===== config.mk =====
export PLATFORM = asap7
export DESIGN_NAME = hash_des_sbox_stream
export DESIGN_NICKNAME = d
export VERILOG_FILES = /design/src/rtl/hash_des_pkg.sv /design/src/rtl/hash_des_round.sv /design/src/rtl/hash_des_sbox_stream.sv
export SDC_FILE = /design/constraint.sdc
export NUM_CORES = 1
export LEC_CHECK = 0
export ABC_AREA = 1
export CAP_MARGIN = 15
export CORE_MARGIN = 1
export CORE_UTILIZATION = 45
export CORNER = BC
export CTS_BUF_LIST = BUFx8_ASAP7_75t_R
export DETAILED_ROUTE_END_ITERATION = 7
export DONT_BUFFER_PORTS = 1
export GPL_TIMING_DRIVEN = 0
export PLACE_DENSITY = 0.63
export SKIP_CTS_REPAIR_TIMING = 1
export SLEW_MARGIN = 5
export SYNTH_ARGS = -nofsm -noshare
export SYNTH_HDL_FRONTEND = slang
export SYNTH_HIERARCHICAL = 1
export SYNTH_MINIMUM_KEEP_SIZE = 0
export SYNTH_SLANG_ARGS = --single-unit

===== constraint.sdc =====
# times in ps, capacitances in fF
create_clock -name clk -period 390 [get_ports clk]
set_input_delay 19.5 -clock clk [delete_from_list [all_inputs] [get_ports clk]]
set_output_delay 19.5 -clock clk [all_outputs]
set_load 1 [all_outputs]

===== src/rtl/hash_des_pkg.sv =====
// Shared types, constants and bit-level helpers for the DES S-box stream hash.
// Lane i of an hstate_t holds H[i]; pack_digest() places H[0] in the top nibble.
package hash_des_pkg;

    typedef logic [7:0][3:0] hstate_t;

    typedef enum logic [1:0] {
        IDLE,
        WAIT,
        ROUND,
        FINAL
    } state_e;

    // H[0]..H[7] = 4,B,7,1,D,F,0,3; lane 0 sits in the low nibble of the packed value.
    localparam hstate_t H_INIT = 32'h30FD_17B4;

    // DES S5 rows, column 0 in the most significant nibble.
    localparam logic [63:0] S5_ROW0 = 64'h2C41_7AB6_853F_D0E9;
    localparam logic [63:0] S5_ROW1 = 64'hEB2C_47D1_50FA_3986;
    localparam logic [63:0] S5_ROW2 = 64'h421B_AD78_F9C5_630E;
    localparam logic [63:0] S5_ROW3 = 64'hB8C7_1E2D_6F09_A453;

    function automatic logic [3:0] sbox_s5(input logic [5:0] x);
        logic [63:0] row_bits;
        logic [63:0] shifted;
        int unsigned sh;
        row_bits = S5_ROW0;
        unique case ({x[5], x[0]})
            2'b00: row_bits = S5_ROW0;
            2'b01: row_bits = S5_ROW1;
            2'b10: row_bits = S5_ROW2;
            2'b11: row_bits = S5_ROW3;
        endcase
        sh = 4 * (15 - 32'(x[4:1]));
        shifted = row_bits >> sh;
        return shifted[3:0];
    endfunction

    function automatic logic [5:0] m_to_m6(input logic [7:0] m);
        return {m[3] ^ m[2], m[1], m[0], m[7], m[6], m[5] ^ m[4]};
    endfunction

    function automatic logic [5:0] c_to_c6(input logic [7:0] c);
        return {c[7] ^ c[1], c[3], c[2], c[5] ^ c[0], c[4], c[6]};
    endfunction

    function automatic logic [3:0] rotl4(input logic [3:0] x, input int n);
        logic [7:0] dbl;
        dbl = {x, x} << n;
        return dbl[7:4];
    endfunction

    function automatic logic [31:0] pack_digest(input hstate_t h);
        logic [31:0] d;
        d = '0;
        for (int i = 0; i < 8; i++) begin
            d[31 - 4 * i -: 4] = h[i];
        end
        return d;
    endfunction

endpackage


===== src/rtl/hash_des_round.sv =====
// One combinational hash round: every lane takes its right neighbour XOR its own S value,
// rotated left by lane/2. Rounds pass the same S on all lanes; the final step does not.
module hash_des_round
    import hash_des_pkg::*;
(
    input  hstate_t h_i,
    input  hstate_t s_i,
    output hstate_t h_o
);

    always_comb begin
        h_o = '0;
        for (int i = 0; i < 8; i++) begin
            h_o[i] = rotl4(h_i[(i + 1) % 8] ^ s_i[i], i / 2);
        end
    end

endmodule


===== src/rtl/hash_des_sbox_stream.sv =====
// Handshaked byte-stream engine for the DES S-box hash: ROUNDS rounds per byte, UNROLL per
// clock, followed by a length-mixing step that produces the 32-bit digest.
module hash_des_sbox_stream
    import hash_des_pkg::*;
#(
    parameter int unsigned ROUNDS = 4,
    parameter int unsigned UNROLL = 1,
    parameter int unsigned LEN_W  = 64
) (
    input  logic             clk,
    input  logic             rst,
    input  logic             start_i,
    input  logic [LEN_W-1:0] msg_len_i,
    input  logic             msg_valid_i,
    input  logic [7:0]       msg_data_i,
    output logic             msg_ready_o,
    output logic             busy_o,
    output logic [31:0]      digest_o,
    output logic             digest_valid_o
);

    localparam int unsigned ROUND_CYC = ROUNDS / UNROLL;
    localparam int unsigned CNT_W     = (ROUND_CYC > 1) ? $clog2(ROUND_CYC) : 1;
    localparam logic [CNT_W-1:0] LAST_CNT = CNT_W'(ROUND_CYC - 1);

    if (ROUNDS < 1 || UNROLL < 1 || (ROUNDS % UNROLL) != 0) begin : g_bad_unroll
        $error("hash_des_sbox_stream: UNROLL must be >= 1 and divide ROUNDS (>= 1)");
    end
    if (LEN_W < 8 || LEN_W > 64 || (LEN_W % 8) != 0) begin : g_bad_len_w
        $error("hash_des_sbox_stream: LEN_W must be a multiple of 8 in 8..64");
    end

    state_e           state_q, state_d;
    hstate_t          h_q, h_d;
    logic [LEN_W-1:0] rem_q, rem_d;
    logic [LEN_W-1:0] len_q, len_d;
    logic [3:0]       s_q, s_d;
    logic [CNT_W-1:0] rcnt_q, rcnt_d;
    logic [31:0]      digest_q, digest_d;
    logic             dv_q, dv_d;

    hstate_t          round_h;
    hstate_t          final_s;
    hstate_t          final_h;
    logic [63:0]      len64;

    // Round chain: UNROLL copies of the lane logic, all sharing the latched byte S value.
    for (genvar u = 0; u < UNROLL; u++) begin : g_unroll
        hstate_t h_in;
        hstate_t h_out;
        if (u == 0) begin : g_first
            assign h_in = h_q;
        end else begin : g_next
            assign h_in = g_unroll[u-1].h_out;
        end
        hash_des_round u_round (
            .h_i (h_in),
            .s_i ({8{s_q}}),
            .h_o (h_out)
        );
    end
    assign round_h = g_unroll[UNROLL-1].h_out;

    // Length mixing: lane k takes byte k of the zero-extended length, most significant first.
    assign len64 = 64'(len_q);

    always_comb begin
        final_s = '0;
        for (int k = 0; k < 8; k++) begin
            final_s[k] = sbox_s5(c_to_c6(len64[63 - 8 * k -: 8]));
        end
    end

    hash_des_round u_final (
        .h_i (h_q),
        .s_i (final_s),
        .h_o (final_h)
    );

    always_ff @(posedge clk or posedge rst) begin
        if (rst) begin
            state_q <= IDLE;
        end else begin
            state_q <= state_d;
        end
    end

    always_comb begin
        state_d = state_q;
        unique case (state_q)
            IDLE:  if (start_i) state_d = (msg_len_i == '0) ? FINAL : WAIT;
            WAIT:  if (msg_valid_i) state_d = ROUND;
            ROUND: if (rcnt_q == LAST_CNT) state_d = (rem_q != '0) ? WAIT : FINAL;
            FINAL: state_d = IDLE;
        endcase
    end

    always_comb begin
        msg_ready_o = (state_q == WAIT);
        busy_o      = (state_q != IDLE);
    end

    always_comb begin
        h_d      = h_q;
        rem_d    = rem_q;
        len_d    = len_q;
        s_d      = s_q;
        rcnt_d   = rcnt_q;
        digest_d = digest_q;
        dv_d     = 1'b0;
        unique case (state_q)
            IDLE: begin
                if (start_i) begin
                    h_d   = H_INIT;
                    rem_d = msg_len_i;
                    len_d = msg_len_i;
                end
            end
            WAIT: begin
                if (msg_valid_i) begin
                    s_d    = sbox_s5(m_to_m6(msg_data_i));
                    rem_d  = rem_q - 1'b1;
                    rcnt_d = '0;
                end
            end
            ROUND: begin
                h_d    = round_h;
                rcnt_d = rcnt_q + 1'b1;
            end
            FINAL: begin
                h_d      = final_h;
                digest_d = pack_digest(final_h);
                dv_d     = 1'b1;
            end
        endcase
    end

    always_ff @(posedge clk or posedge rst) begin
        if (rst) begin
            h_q      <= '0;
            rem_q    <= '0;
            len_q    <= '0;
            s_q      <= '0;
            rcnt_q   <= '0;
            digest_q <= '0;
            dv_q     <= 1'b0;
        end else begin
            h_q      <= h_d;
            rem_q    <= rem_d;
            len_q    <= len_d;
            s_q      <= s_d;
            rcnt_q   <= rcnt_d;
            digest_q <= digest_d;
            dv_q     <= dv_d;
        end
    end

    assign digest_o       = digest_q;
    assign digest_valid_o = dv_q;

endmodule


# Word-level counts from Yosys, hierarchy flattened
# Index checks and enable logic that the tools add are counted.
[word_totals]
register_bits = 201
latchBits = 0
ram_bits = 0
romBits = 0
inputBits = 76
output_inout_bits = 35
n_memories = 0
[op_classes]
addsub = 11
n_mul = 0
div = 0
magnitude_cmp = 0
n_eq_ne = 34
n_shift = 9
n_mux = 25
bitwise = 34
n_reduce_logical = 22
[ops]
columns = ["op", "count"]
rows = [
  ["case mux 64 bit (4 select lines)", 9],
  [">> shifter 64 x 32 -> 4 bit", 9],
  ["2-to-1 mux 64 bit", 4],
  ["case mux 64 bit (2 select lines)", 1],
  ["case mux 32 bit (3 select lines)", 1],
  ["zero test 64 bit", 1],
  ["nonzero test 64 bit", 1],
  ["subtractor 64 x 1 -> 64 bit (second input constant)", 1],
  ["bitwise XOR 4 bit", 16],
  ["subtractor 4 x 4 -> 5 bit (first input constant)", 9],
  ["equality test 2 bit (second input constant)", 21],
  ["2-to-1 mux 32 bit", 1],
  ["equality test 2 x 1 -> 1 bit (second input constant)", 10],
  ["zero test 2 bit", 10],
  ["bitwise XOR 1 bit", 18],
  ["2-to-1 mux 2 bit", 6],
  ["case mux 2 bit (4 select lines)", 1],
  ["AND reduction 2 bit", 4],
  ["!= test 2 bit (second input constant)", 3],
  ["AND reduction 3 bit", 2],
  ["nonzero test 2 bit", 3],
  ["case mux 2 bit (2 select lines)", 1],
  ["nonzero test 3 bit", 1],
  ["adder 2 x 1 -> 2 bit (second input constant)", 1],
  ["2-to-1 mux 1 bit", 1],
]

# Longest topological paths before layout
# Gate-level depths: netlist (run 1).
[depth]
ltp_word = 6
mapped_depth = 15

# Modules after synthesis
# Netlist (run 1), hierarchy kept.
[modules_own_cells]
columns = ["module", "n_inst", "cells_per_inst", "area_per_inst_um2"]
rows = [
  ["hash_des_sbox_stream", 1, 2075, 250.295],
  ["hash_des_round", 2, 32, 5.599],
]

# Least setup slack after synthesis (run 1)
# OpenSTA, ideal clock, no wires.
[synth_path]
kind = "register -> register"
from = "reg len_q[30] (netlist: len64[30])"
to = "reg h_q, in the netlist g_unroll[0].h_in[16]"
setup_ps = 5.5
arrival_time_ps = 273.4
t_required_ps = 384.5
slack_ps = 111.1
stages_incl_launch_ff = 14
n_path_buf = 0
synth_period_minus_slack_ps = 278.9
path_cell_list = "DFFASRHQNx1 INVx1 NOR2x1 AO21x1 NAND2x1 NAND3x1 NOR2x1 NOR2x1 OAI21x1 NAND2x1 XOR2x1 OR2x2 OA211x2 AO21x1"
[synth_rtl]
columns = ["element", "line", "text"]
rows = [
  ["start, declared", "hash_des_sbox_stream.sv:36", "logic [LEN_W-1:0] len_q, len_d;"],
  ["start signal, assigned", "hash_des_sbox_stream.sv:150", "len_q <= len_d;"],
  ["end signal, assigned", "hash_des_sbox_stream.sv:140", "h_q <= '0;"],
  ["end signal, assigned", "hash_des_sbox_stream.sv:148", "h_q <= h_d;"],
  ["end, declared", "hash_des_sbox_stream.sv:34", "hstate_t h_q, h_d;"],
]

==> results.yml, run 1 <==
outcome:
  status: "finished clean"
cells_and_area:
  stdcell_count: 2866
  syn2layout_area_growth_pct: 16.7
  layout_common_cells: "BUFx2 (391), NOR2x1 (290), NAND2x1 (286)"
  fin_nets: 2748
  final_util: 0.534
  layout-drive-gt1-share: 0.264
  diodes: 0
  final_common_cell: "BUFx2"
synthesis:
  yosysWarnings: 34
  netlist_area_um2: 261
  yosysSeqAreaShare: 0.291
  yosys.area.top_type: "DFFASRHQNx1"
  ys_types: 37
  ys_ff_latch: 201
  synth_area_leaders: "DFFASRHQNx1 (29%), NOR2x1 (9.7%), NAND2x1 (9.6%), AO21x1 (9.3%), OAI21x1 (6.2%)"
  syn_inst: 2139
  avgSynthCellArea_um2: 0.122
  synth_top_area_share: 0.291
  synthArstFlopShare: 1.00
  synthFlopType: "DFFASRHQNx1"
worst_setup_path:
  path_max_fanout: 6
  endpoint_kind: "flop"
  cp.required_ps: 448
  crit_path_start_kind: "flop"
  crit_chain: "INVx1 -> NOR2x1 -> AO21x1 -> NAND2x1 -> NAND3x1 -> NOR2x1 -> NOR2x1 -> OAI21x1 -> NAND2x1 -> XOR2x1 -> OR2x2 -> OA211x2 -> AO21x1"
  max_stage_delay_ps: 58
  arrival_ps: 369
  critPathKind: "reg2reg"
  crit_slowest_cell: "DFFASRHQNx1"
  worst_path_most_repeated_cell: "NOR2x1"
die:
  dieArea_um2: 681
  die_h_um: 26.1
  num_rows: 88
  die-width_um: 26.1
  core_area_um2: 571
  start_util: 0.458
  ios: 111
drt:
  drt-total-wl_mm: 7.14
  viasPerCell: 7.55
  drtIter0Drc: 377
  ant_nets: 0
  wl_per_cell_um: 2.49
  drc: 0
  drt_first_pass_iters: 4
  via_count: 21600
clock_tree:
  numClockSinks: 201
  clk_latency_ps: 64
  cts_buffer_depth: 3
  clk_pin_slew_ps: 12
  cts_root_buf: "BUFx8"
  cts_tree: "built"
  htree_levels: 1
  cts_made_buffers: 26
run:
  cap_violations: 0
sta:
  rsz0062_at_grt: "false"
  setup_tns_ps: 0
  tightest_slew_ps: 304
  maxSlewHeadroom: 0.0501
  drv_slew: 0
  finalCritPeriodShare: 0.796
  fmax_ghz: 3.22
  finalHoldViolations: 0
  clock_skew_ps: 4.16
  setup_viol: 0
  layout_min_cycle_time_ps: 310
  fin_ws_ps: 79.5
global_routing:
  grt_max_degree: 83
  grt_usage: 0.114
  gr-total-overflow: 0
  grt_pass1_wl_mm: 9.84
  grt_pass1_vias: 17400
place:
  dpl.cell_count: 2517
  port_buffers: 0
  dpl.hpwl_mm: 5.13
  gp_congestion: 0.612
  dp_slack_ps: 84.4
power_and_ir_drop:
  vdd_drop_max_mv: 7.28
  finalPower_mw: 9.59
  p_leak_nw: 157
  p_per_area_nw_per_um2: 31400
min_path:
  hp-class: "in2async"
==> power by group <==
part / leakage [nW] / internal [mW] / switching (mW) / total (mW)
combinational: 128 / 3.13 / 4.00 / 7.13
sequential: 23.3 / 1.36 / 0.364 / 1.72
clock: 5.91 / 0.432 / 0.304 / 0.736
total: 157 / 4.92 / 4.67 / 9.59
==> Yosys cell counts, types with 15 or more instances <==
master and number:
NOR2x1 290, NAND2x1 286, AO21x1 279, INVx1 235, DFFASRHQNx1 201, OAI21x1 139
OA21x2 121, BUFx2 88, XOR2x1 64, AND3x1 61, AOI21x1 59, NOR3x1 34
OAI22x1 33, AND2x2 30, XOR2x2 27, OA211x2 26, XNOR2x2 20, NAND3x1 19
OR2x2 17, AO221x1 16, AND4x1 15
==> final cells by class <==
type                       count  area (µm²)
fill                        3048         266
multi-input combinational   1602         168
sequential                   201        76.2
timing repair buffer         305        22.7
inverter                     237        10.5
tie                          201        8.79
buffer                        98        7.29
clock buffer                  37        6.47
tap                          176        5.13
clock inverter                 9       0.510
==> worst max-delay path: cells and delay by family, from the launching register on <==
family,cells,cell delay (ps)
AND/OR/NAND/NOR,7,114
AO/OA/AOI/OAI,4,77
flip-flops,1,58
buffers and inverters,1,32
XOR/XNOR,1,21
==> registers in the layout, indices dropped and copies added, names as in the netlist <==
register and cells:
digest_valid_o 1, g_unroll.h_in 32, rcnt_q 2, state_q 2
len64 64, s_q 4, digest_o 32, rem_q 64
==> layer usage <==
| metal | up-vias | wire, µm | track usage |
|---|---|---|---|
| M7 | - | 6 | 0 |
| M6 | 4 | 0 | 0 |
| M1 | 7864 | - | - |
| M3 | 1545 | 3440 | 0.222 |
| M2 | 12100 | 2550 | 0.280 |
| M5 | 4 | 170 | 0.0197 |
| M4 | 134 | 971 | 0.0340 |
==> cell families after synthesis <==
group | synth area share
and+or+nand+nor | 0.285
xor gates and xnor gates | 0.0716
AOI/OAI and AO/OA | 0.284
buffers and inverters | 0.0676
other | 0.000167
DFF | 0.291
adders and majority gates | 0.000502
==> metrics by stage <==
stage | hold slack [ps] | area [µm²]
3_5_place_dp | 17.7 | 276
5_1_grt | 0.218 | 305
4_1_cts | -51.4 | 283
3_3_place_gp | 22.3 | 275
2_1_floorplan | 21.1 | 270
6_report | 1.37 | 305
==> worst paths after layout <==
path | from | to | slack (ps) | depth (start not counted)
setup reg to reg | len64[30]$_DFFE_PP0P_ | g_unroll[0].h_in[16]$_DFFE_PP0P_ | 80 | 13
setup / recovery | len64[30]$_DFFE_PP0P_ | g_unroll[0].h_in[16]$_DFFE_PP0P_ | 80 | 13
min in group clk | msg_len_i[4] | rem_q[4]$_DFFE_PP0P_ | 2 | 5
max in group asynchronous | rst | rem_q[49]$_DFFE_PP0P_ | 291 | 5
hold / removal | rst | len64[7]$_DFFE_PP0P_ | 1 | 5
hold reg to reg | rem_q[26]$_DFFE_PP0P_ | rem_q[26]$_DFFE_PP0P_ | 43 | 1
No activity file was read; power rests on OpenSTA's default activity.
==> run 2, diff against run 1 <==
--- a/config.mk
+++ b/config.mk
@@ -5,7 +5,7 @@
 export SDC_FILE = /design/constraint.sdc
 export NUM_CORES = 1
 export LEC_CHECK = 0
-export ABC_AREA = 1
+export ABC_AREA = 0
 export CAP_MARGIN = 15
 export CORE_MARGIN = 1
 export CORE_UTILIZATION = 45
@@ -14,7 +14,7 @@
 export DETAILED_ROUTE_END_ITERATION = 7
 export DONT_BUFFER_PORTS = 1
 export GPL_TIMING_DRIVEN = 0
-export PLACE_DENSITY = 0.63
+export PLACE_DENSITY = 0.61
 export SKIP_CTS_REPAIR_TIMING = 1
 export SLEW_MARGIN = 5
 export SYNTH_ARGS = -nofsm -noshare
==> constraint.sdc (replaced) <==
# times in ps, capacitances in fF
create_clock -name clk -period 310 [get_ports clk]
set_input_delay 15.5 -clock clk [delete_from_list [all_inputs] [get_ports clk]]
set_output_delay 15.5 -clock clk [all_outputs]
set_load 1 [all_outputs]
==> results.yml, run 2 <==
worst_setup_path:
  path_buf_inv: 6
  r2r_cells: 9
  crit_path_start_kind: "flop"
  critPathKind: "reg2reg"
  ff2ff_setup_slack_ps: 12
  endpoint_kind: "flop"
  worstReg2RegEnd: "rem_q[11]$_DFFE_PP0P_"
  arrival_ps: 349
  crit_slowest_cell: "DFFASRHQNx1"
  crit_chain: "BUFx2 -> INVx1 -> NAND2x1 -> BUFx3 -> BUFx2 -> BUFx2 -> OAI21x1 -> AOI22x1 -> BUFx2"
  cp.required_ps: 361
  r2r-start: "state_q[0]$_DFFE_PP0P_"
  worst_path_most_repeated_cell: "BUFx2"
  crit_family: "buffers and inverters"
  path_max_fanout: 10
  max_stage_delay_ps: 44
sta:
  tightest_slew_ps: 167
  layout_min_cycle_time_ps: 298
  holdWs_ps: 1.54
  maxSlewHeadroom: 0.477
  clock_skew_ps: 5.87
  setup_viol: 0
  finalHoldViolations: 0
  finalCritPeriodShare: 0.960
  rsz0062_at_grt: "false"
  fmax_ghz: 3.36
  setup_tns_ps: 0
  drv_slew: 0
cells_and_area:
  final_common_cell: "BUFx2"
  diodes: 0
  multi_input_area_um2: 173
  layout-drive-gt1-share: 0.350
  syn2layout_area_growth_pct: 15.8
  layout_common_cells: "BUFx2 (501), AO21x1 (312), INVx1 (210)"
  n_fill_cell: 3273
  seq_area_um2: 76.2
  fin_nets: 2848
  design_area_um2: 316
synthesis:
  synthFlopType: "DFFASRHQNx1"
  yosys.cell_count.top_type: "AO21x1"
  synth_area_leaders: "DFFASRHQNx1 (28%), AO21x1 (10%), OA21x2 (5.9%), BUFx2 (5.2%), AND3x1 (5.2%)"
  yosys-top-cells-count: "AO21x1 (312), DFFASRHQNx1 (201), INVx1 (200), BUFx2 (195), AND3x1 (161)"
  ys_ff_latch: 201
  netlist_area_um2: 273
  avgSynthCellArea_um2: 0.122
  synth_top_area_share: 0.279
  yosysSeqAreaShare: 0.279
  ys_types: 42
  yosys.area.top_type: "DFFASRHQNx1"
  yosysWarnings: 34
  syn_inst: 2234
  synthArstFlopShare: 1.00
power_and_ir_drop:
  finalPower_mw: 12.6
  p_leak_nw: 175
  vdd_drop_max_mv: 9.67
  p_per_area_nw_per_um2: 39900
min_path:
  whs_endpoint: "rem_q[7]$_DFFE_PP0P_"
  hp-class: "in2reg"
  holdPathStages: 6
  hp-start: "msg_len_i[7]"
place:
  port_buffers: 0
  dpl.hpwl_mm: 5.86
  dpl_cell_area_um2: 288
  gp_congestion: 0.603
global_routing:
  gr-total-overflow: 0
  use_m2: 0.315
  grt_usage: 0.130
  grt_max_degree: 74
  grt_pass1_wl_mm: 11.7
  grt_busiest_layer: "M2"
  use_m3: 0.265
  grt_use_m4: 0.0333
  grt_pass1_vias: 19900
outcome:
  status: "finished clean"
clock_tree:
  clk_pin_slew_ps: 12
  htree_levels: 1
  cts_root_buf: "BUFx8"
  clk_latency_ps: 67
  cts_buffer_depth: 3
  cts_tree: "built"
  cts_made_buffers: 27
  numClockSinks: 201
drt:
  wl_m2_mm: 2.94
  ant_nets: 0
  drtIter0Drc: 682
  via_count: 25100
  route.m4.wl_mm: 1.18
  viasPerCell: 8.45
  drt-total-wl_mm: 8.52
  wl_per_cell_um: 2.87
  wl_m3_mm: 4.18
  drc: 0
  drt_first_pass_iters: 4
run:
  cap_violations: 0
die:
  num_rows: 90
  die-width_um: 26.6
  start_util: 0.457
  core_area_um2: 597
  ios: 111
  dieArea_um2: 709
  die_h_um: 26.6
## run 2: changes by cell type after synthesis, moves of 67 or more
cell	delta
NAND2x1	-169
AND3x1	+100
AND2x2	+67
OAI21x1	-69
OR3x1	+99
BUFx2	+107
NOR2x1	-252
## run 2: through the flow
step	util	setup slack, ps	instances
after floorplan	-	55.6	2434
after global placement	0.481	30.3	2614
after detailed placement	0.482	35.9	2616
after CTS	0.492	17.5	2664
after global routing	0.530	6.74	2971
final	0.530	12.2	2971
## run 2: worst max path at each step
stage / from / slack (ps) / end / cells past startpoint
2_1_floorplan: len64[49]$_DFFE_PP0P_ / 56 / g_unroll[0].h_in[7]$_DFFE_PP0P_ / 9
3_3_place_gp: rst / 30 / len64[43]$_DFFE_PP0P_ / 1
3_5_place_dp: len64[53]$_DFFE_PP0P_ / 36 / g_unroll[0].h_in[7]$_DFFE_PP0P_ / 10
4_1_cts: state_q[0]$_DFFE_PP0P_ / 18 / msg_ready_o / 6
5_1_grt: state_q[0]$_DFFE_PP0P_ / 7 / msg_ready_o / 6
6_report: state_q[0]$_DFFE_PP0P_ / 12 / rem_q[11]$_DFFE_PP0P_ / 9
## run 2: power breakdown
group,internal (mW),leakage [nW],switching (mW),total (mW)
logic,4.73,146,4.86,9.59
registers,1.74,24.3,0.458,2.20
clock network,0.426,4.83,0.400,0.825
## run 2: cells by family (layout without fill, tap and decap cells)
family          after synthesis  after routing  synth area share
compound gates              813            813             0.318
simple gates                674            674             0.231
buf+inv                     409            766            0.0891
flops                       201            201             0.279
xor+xnor                    135            135            0.0827
fa+ha+maj                     1              1          0.000480
other cells                   1            201          0.000160
## run 2: cell type report
cell class | count | share of cell area
multi-input combinational | 1623 | 0.546
sequential | 201 | 0.241
timing repair buffer | 309 | 0.0731
buffer | 209 | 0.0493
inverter | 200 | 0.0278
tie | 201 | 0.0278
tap | 180 | 0.0166
clock buffer | 28 | 0.0155
clock inverter | 20 | 0.00346
## run 2: worst min-delay path: stages
cell,delay (ps)
BUFx2,11
BUFx2,12
BUFx2,14
OAI21x1,8
BUFx2,12
AOI22x1,6
## run 2: routing by layer
metal  vias to the layer above  part of all wire
M4                         211              0.14
M3                        2177              0.49
M7                           -           0.00059
M1                        8780                 -
M6                           2           0.00035
M2                       13900              0.34
M5                           4             0.024
==> run 3, diff against run 2 <==
--- a/config.mk
+++ b/config.mk
@@ -14,7 +14,7 @@
 export DETAILED_ROUTE_END_ITERATION = 7
 export DONT_BUFFER_PORTS = 1
 export GPL_TIMING_DRIVEN = 0
-export PLACE_DENSITY = 0.61
+export PLACE_DENSITY = 0.68
 export SKIP_CTS_REPAIR_TIMING = 1
 export SLEW_MARGIN = 5
 export SYNTH_ARGS = -nofsm -noshare
==> results.yml, run 3 (synthesis results as in run 2) <==
die:
  core_area_um2: 597
  num_rows: 90
  die-width_um: 26.6
  dieArea_um2: 709
  start_util: 0.457
  die_h_um: 26.6
  ios: 111
cells_and_area:
  diodes: 0
  multi_input_area_um2: 173
  layout_common_cells: "BUFx2 (499), AO21x1 (312), INVx1 (206)"
  n_fill_cell: 3167
  fin_nets: 2845
  syn2layout_area_growth_pct: 16.1
  final_util: 0.531
  seq_area_um2: 76.2
  layout-drive-gt1-share: 0.351
  final_common_cell: "BUFx2"
  design_area_um2: 317
global_routing:
  grt_usage: 0.128
  gr-total-overflow: 0
  grt_max_degree: 73
  grt_pass1_wl_mm: 11.6
  grt_pass1_vias: 20000
drt:
  wl_per_cell_um: 2.81
  via_count: 25000
  drt_first_pass_iters: 4
  ant_nets: 0
  drtIter0Drc: 706
  drt-total-wl_mm: 8.35
  viasPerCell: 8.42
  drc: 0
sta:
  maxSlewHeadroom: 0.468
  setup_viol: 0
  fmax_ghz: 3.37
  setup_tns_ps: 0
  holdWs_ps: -1.75
  finalHoldViolations: 1
  layout_min_cycle_time_ps: 296
  clock_skew_ps: 7.39
  finalCritPeriodShare: 0.956
  rsz0062_at_grt: "false"
  drv_slew: 0
  tightest_slew_ps: 170
worst_setup_path:
  endpoint_kind: "flop"
  arrival_ps: 347
  cp.required_ps: 361
  r2r-start: "state_q[0]$_DFFE_PP0P_"
  critPathKind: "reg2reg"
  path_max_fanout: 10
  worstSetupStartpoint: "state_q[0]$_DFFE_PP0P_"
  crit_path_start_kind: "flop"
power_and_ir_drop:
  finalPower_mw: 12.7
  p_per_area_nw_per_um2: 40000
  vdd_drop_max_mv: 9.64
  p_leak_nw: 176
clock_tree:
  cts_buffer_depth: 3
  numClockSinks: 201
  clk_pin_slew_ps: 12
  htree_levels: 1
  cts_tree: "built"
  clk_latency_ps: 69
  cts_root_buf: "BUFx8"
  cts_made_buffers: 26
place:
  dpl.hpwl_mm: 5.79
  dpl_cell_area_um2: 288
  port_buffers: 0
  gp_congestion: 0.614
run:
  cap_violations: 0
min_path:
  hp-class: "in2reg"
  hp-start: "msg_len_i[31]"
outcome:
  status: "complete, but fails checks"
  violations: "hold timing"
## run 3: layout make-up
class	count	share of cell area
Buffer	209	0.0491
Tie cell	201	0.0277
Inverter	200	0.0278
Timing Repair Buffer	307	0.0725
Clock buffer	33	0.0182
Tap cell	180	0.0166
Sequential cell	201	0.240
Multi-Input combinational cell	1623	0.544
Clock inverter	15	0.00377
## run 3: path summary, 6_finish.rpt
kind                                         end  slack [ps]  cells after the start
min reg2reg                 rem_q[3]$_DFFE_PP0P_          39                      1
max                        rem_q[29]$_DFFE_PP0P_          14                      9
min in group asynchronous     s_q[0]$_DFFE_PP0P_           8                      6
min                        rem_q[31]$_DFFE_PP0P_          -2                      5
max in group asynchronous  rem_q[60]$_DFFE_PP0P_         211                      7
max reg2reg                rem_q[29]$_DFFE_PP0P_          14                      9
## run 3: metal layers
metal	vias to the layer above	global-route usage	routed length, µm
M7	-	0	0
M6	0	0	10
M5	6	0.0300	256
M4	229	0.0410	1280
M3	2354	0.255	4120
M2	13600	0.302	2680
M1	8776	-	-
## run 3: power by group
| group | internal [mW] | switching, mW |
|---|---|---|
| registers | 1.74 | 0.455 |
| logic | 4.73 | 4.85 |
| clock network | 0.498 | 0.408 |
## run 3: worst max-delay path, cell delays in order, from the launching register on
cell,delay [ps]
DFFASRHQNx1,45
BUFx2,27
INVx1,34
NAND2x1,27
BUFx3,25
BUFx2,32
BUFx2,40
AOI21x1,11
BUFx2,16
OAI22x1,11
## run 3: metrics by stage
| stage | worst slack [ps] | cells |
|---|---|---|
| final | 13.5 | 2969 |
| after global routing | 6.99 | 2969 |
| after CTS | 19.4 | 2664 |
| after detailed placement | 37.0 | 2616 |
| after global placement | 32.7 | 2614 |
| after floorplan | 55.6 | 2434 |
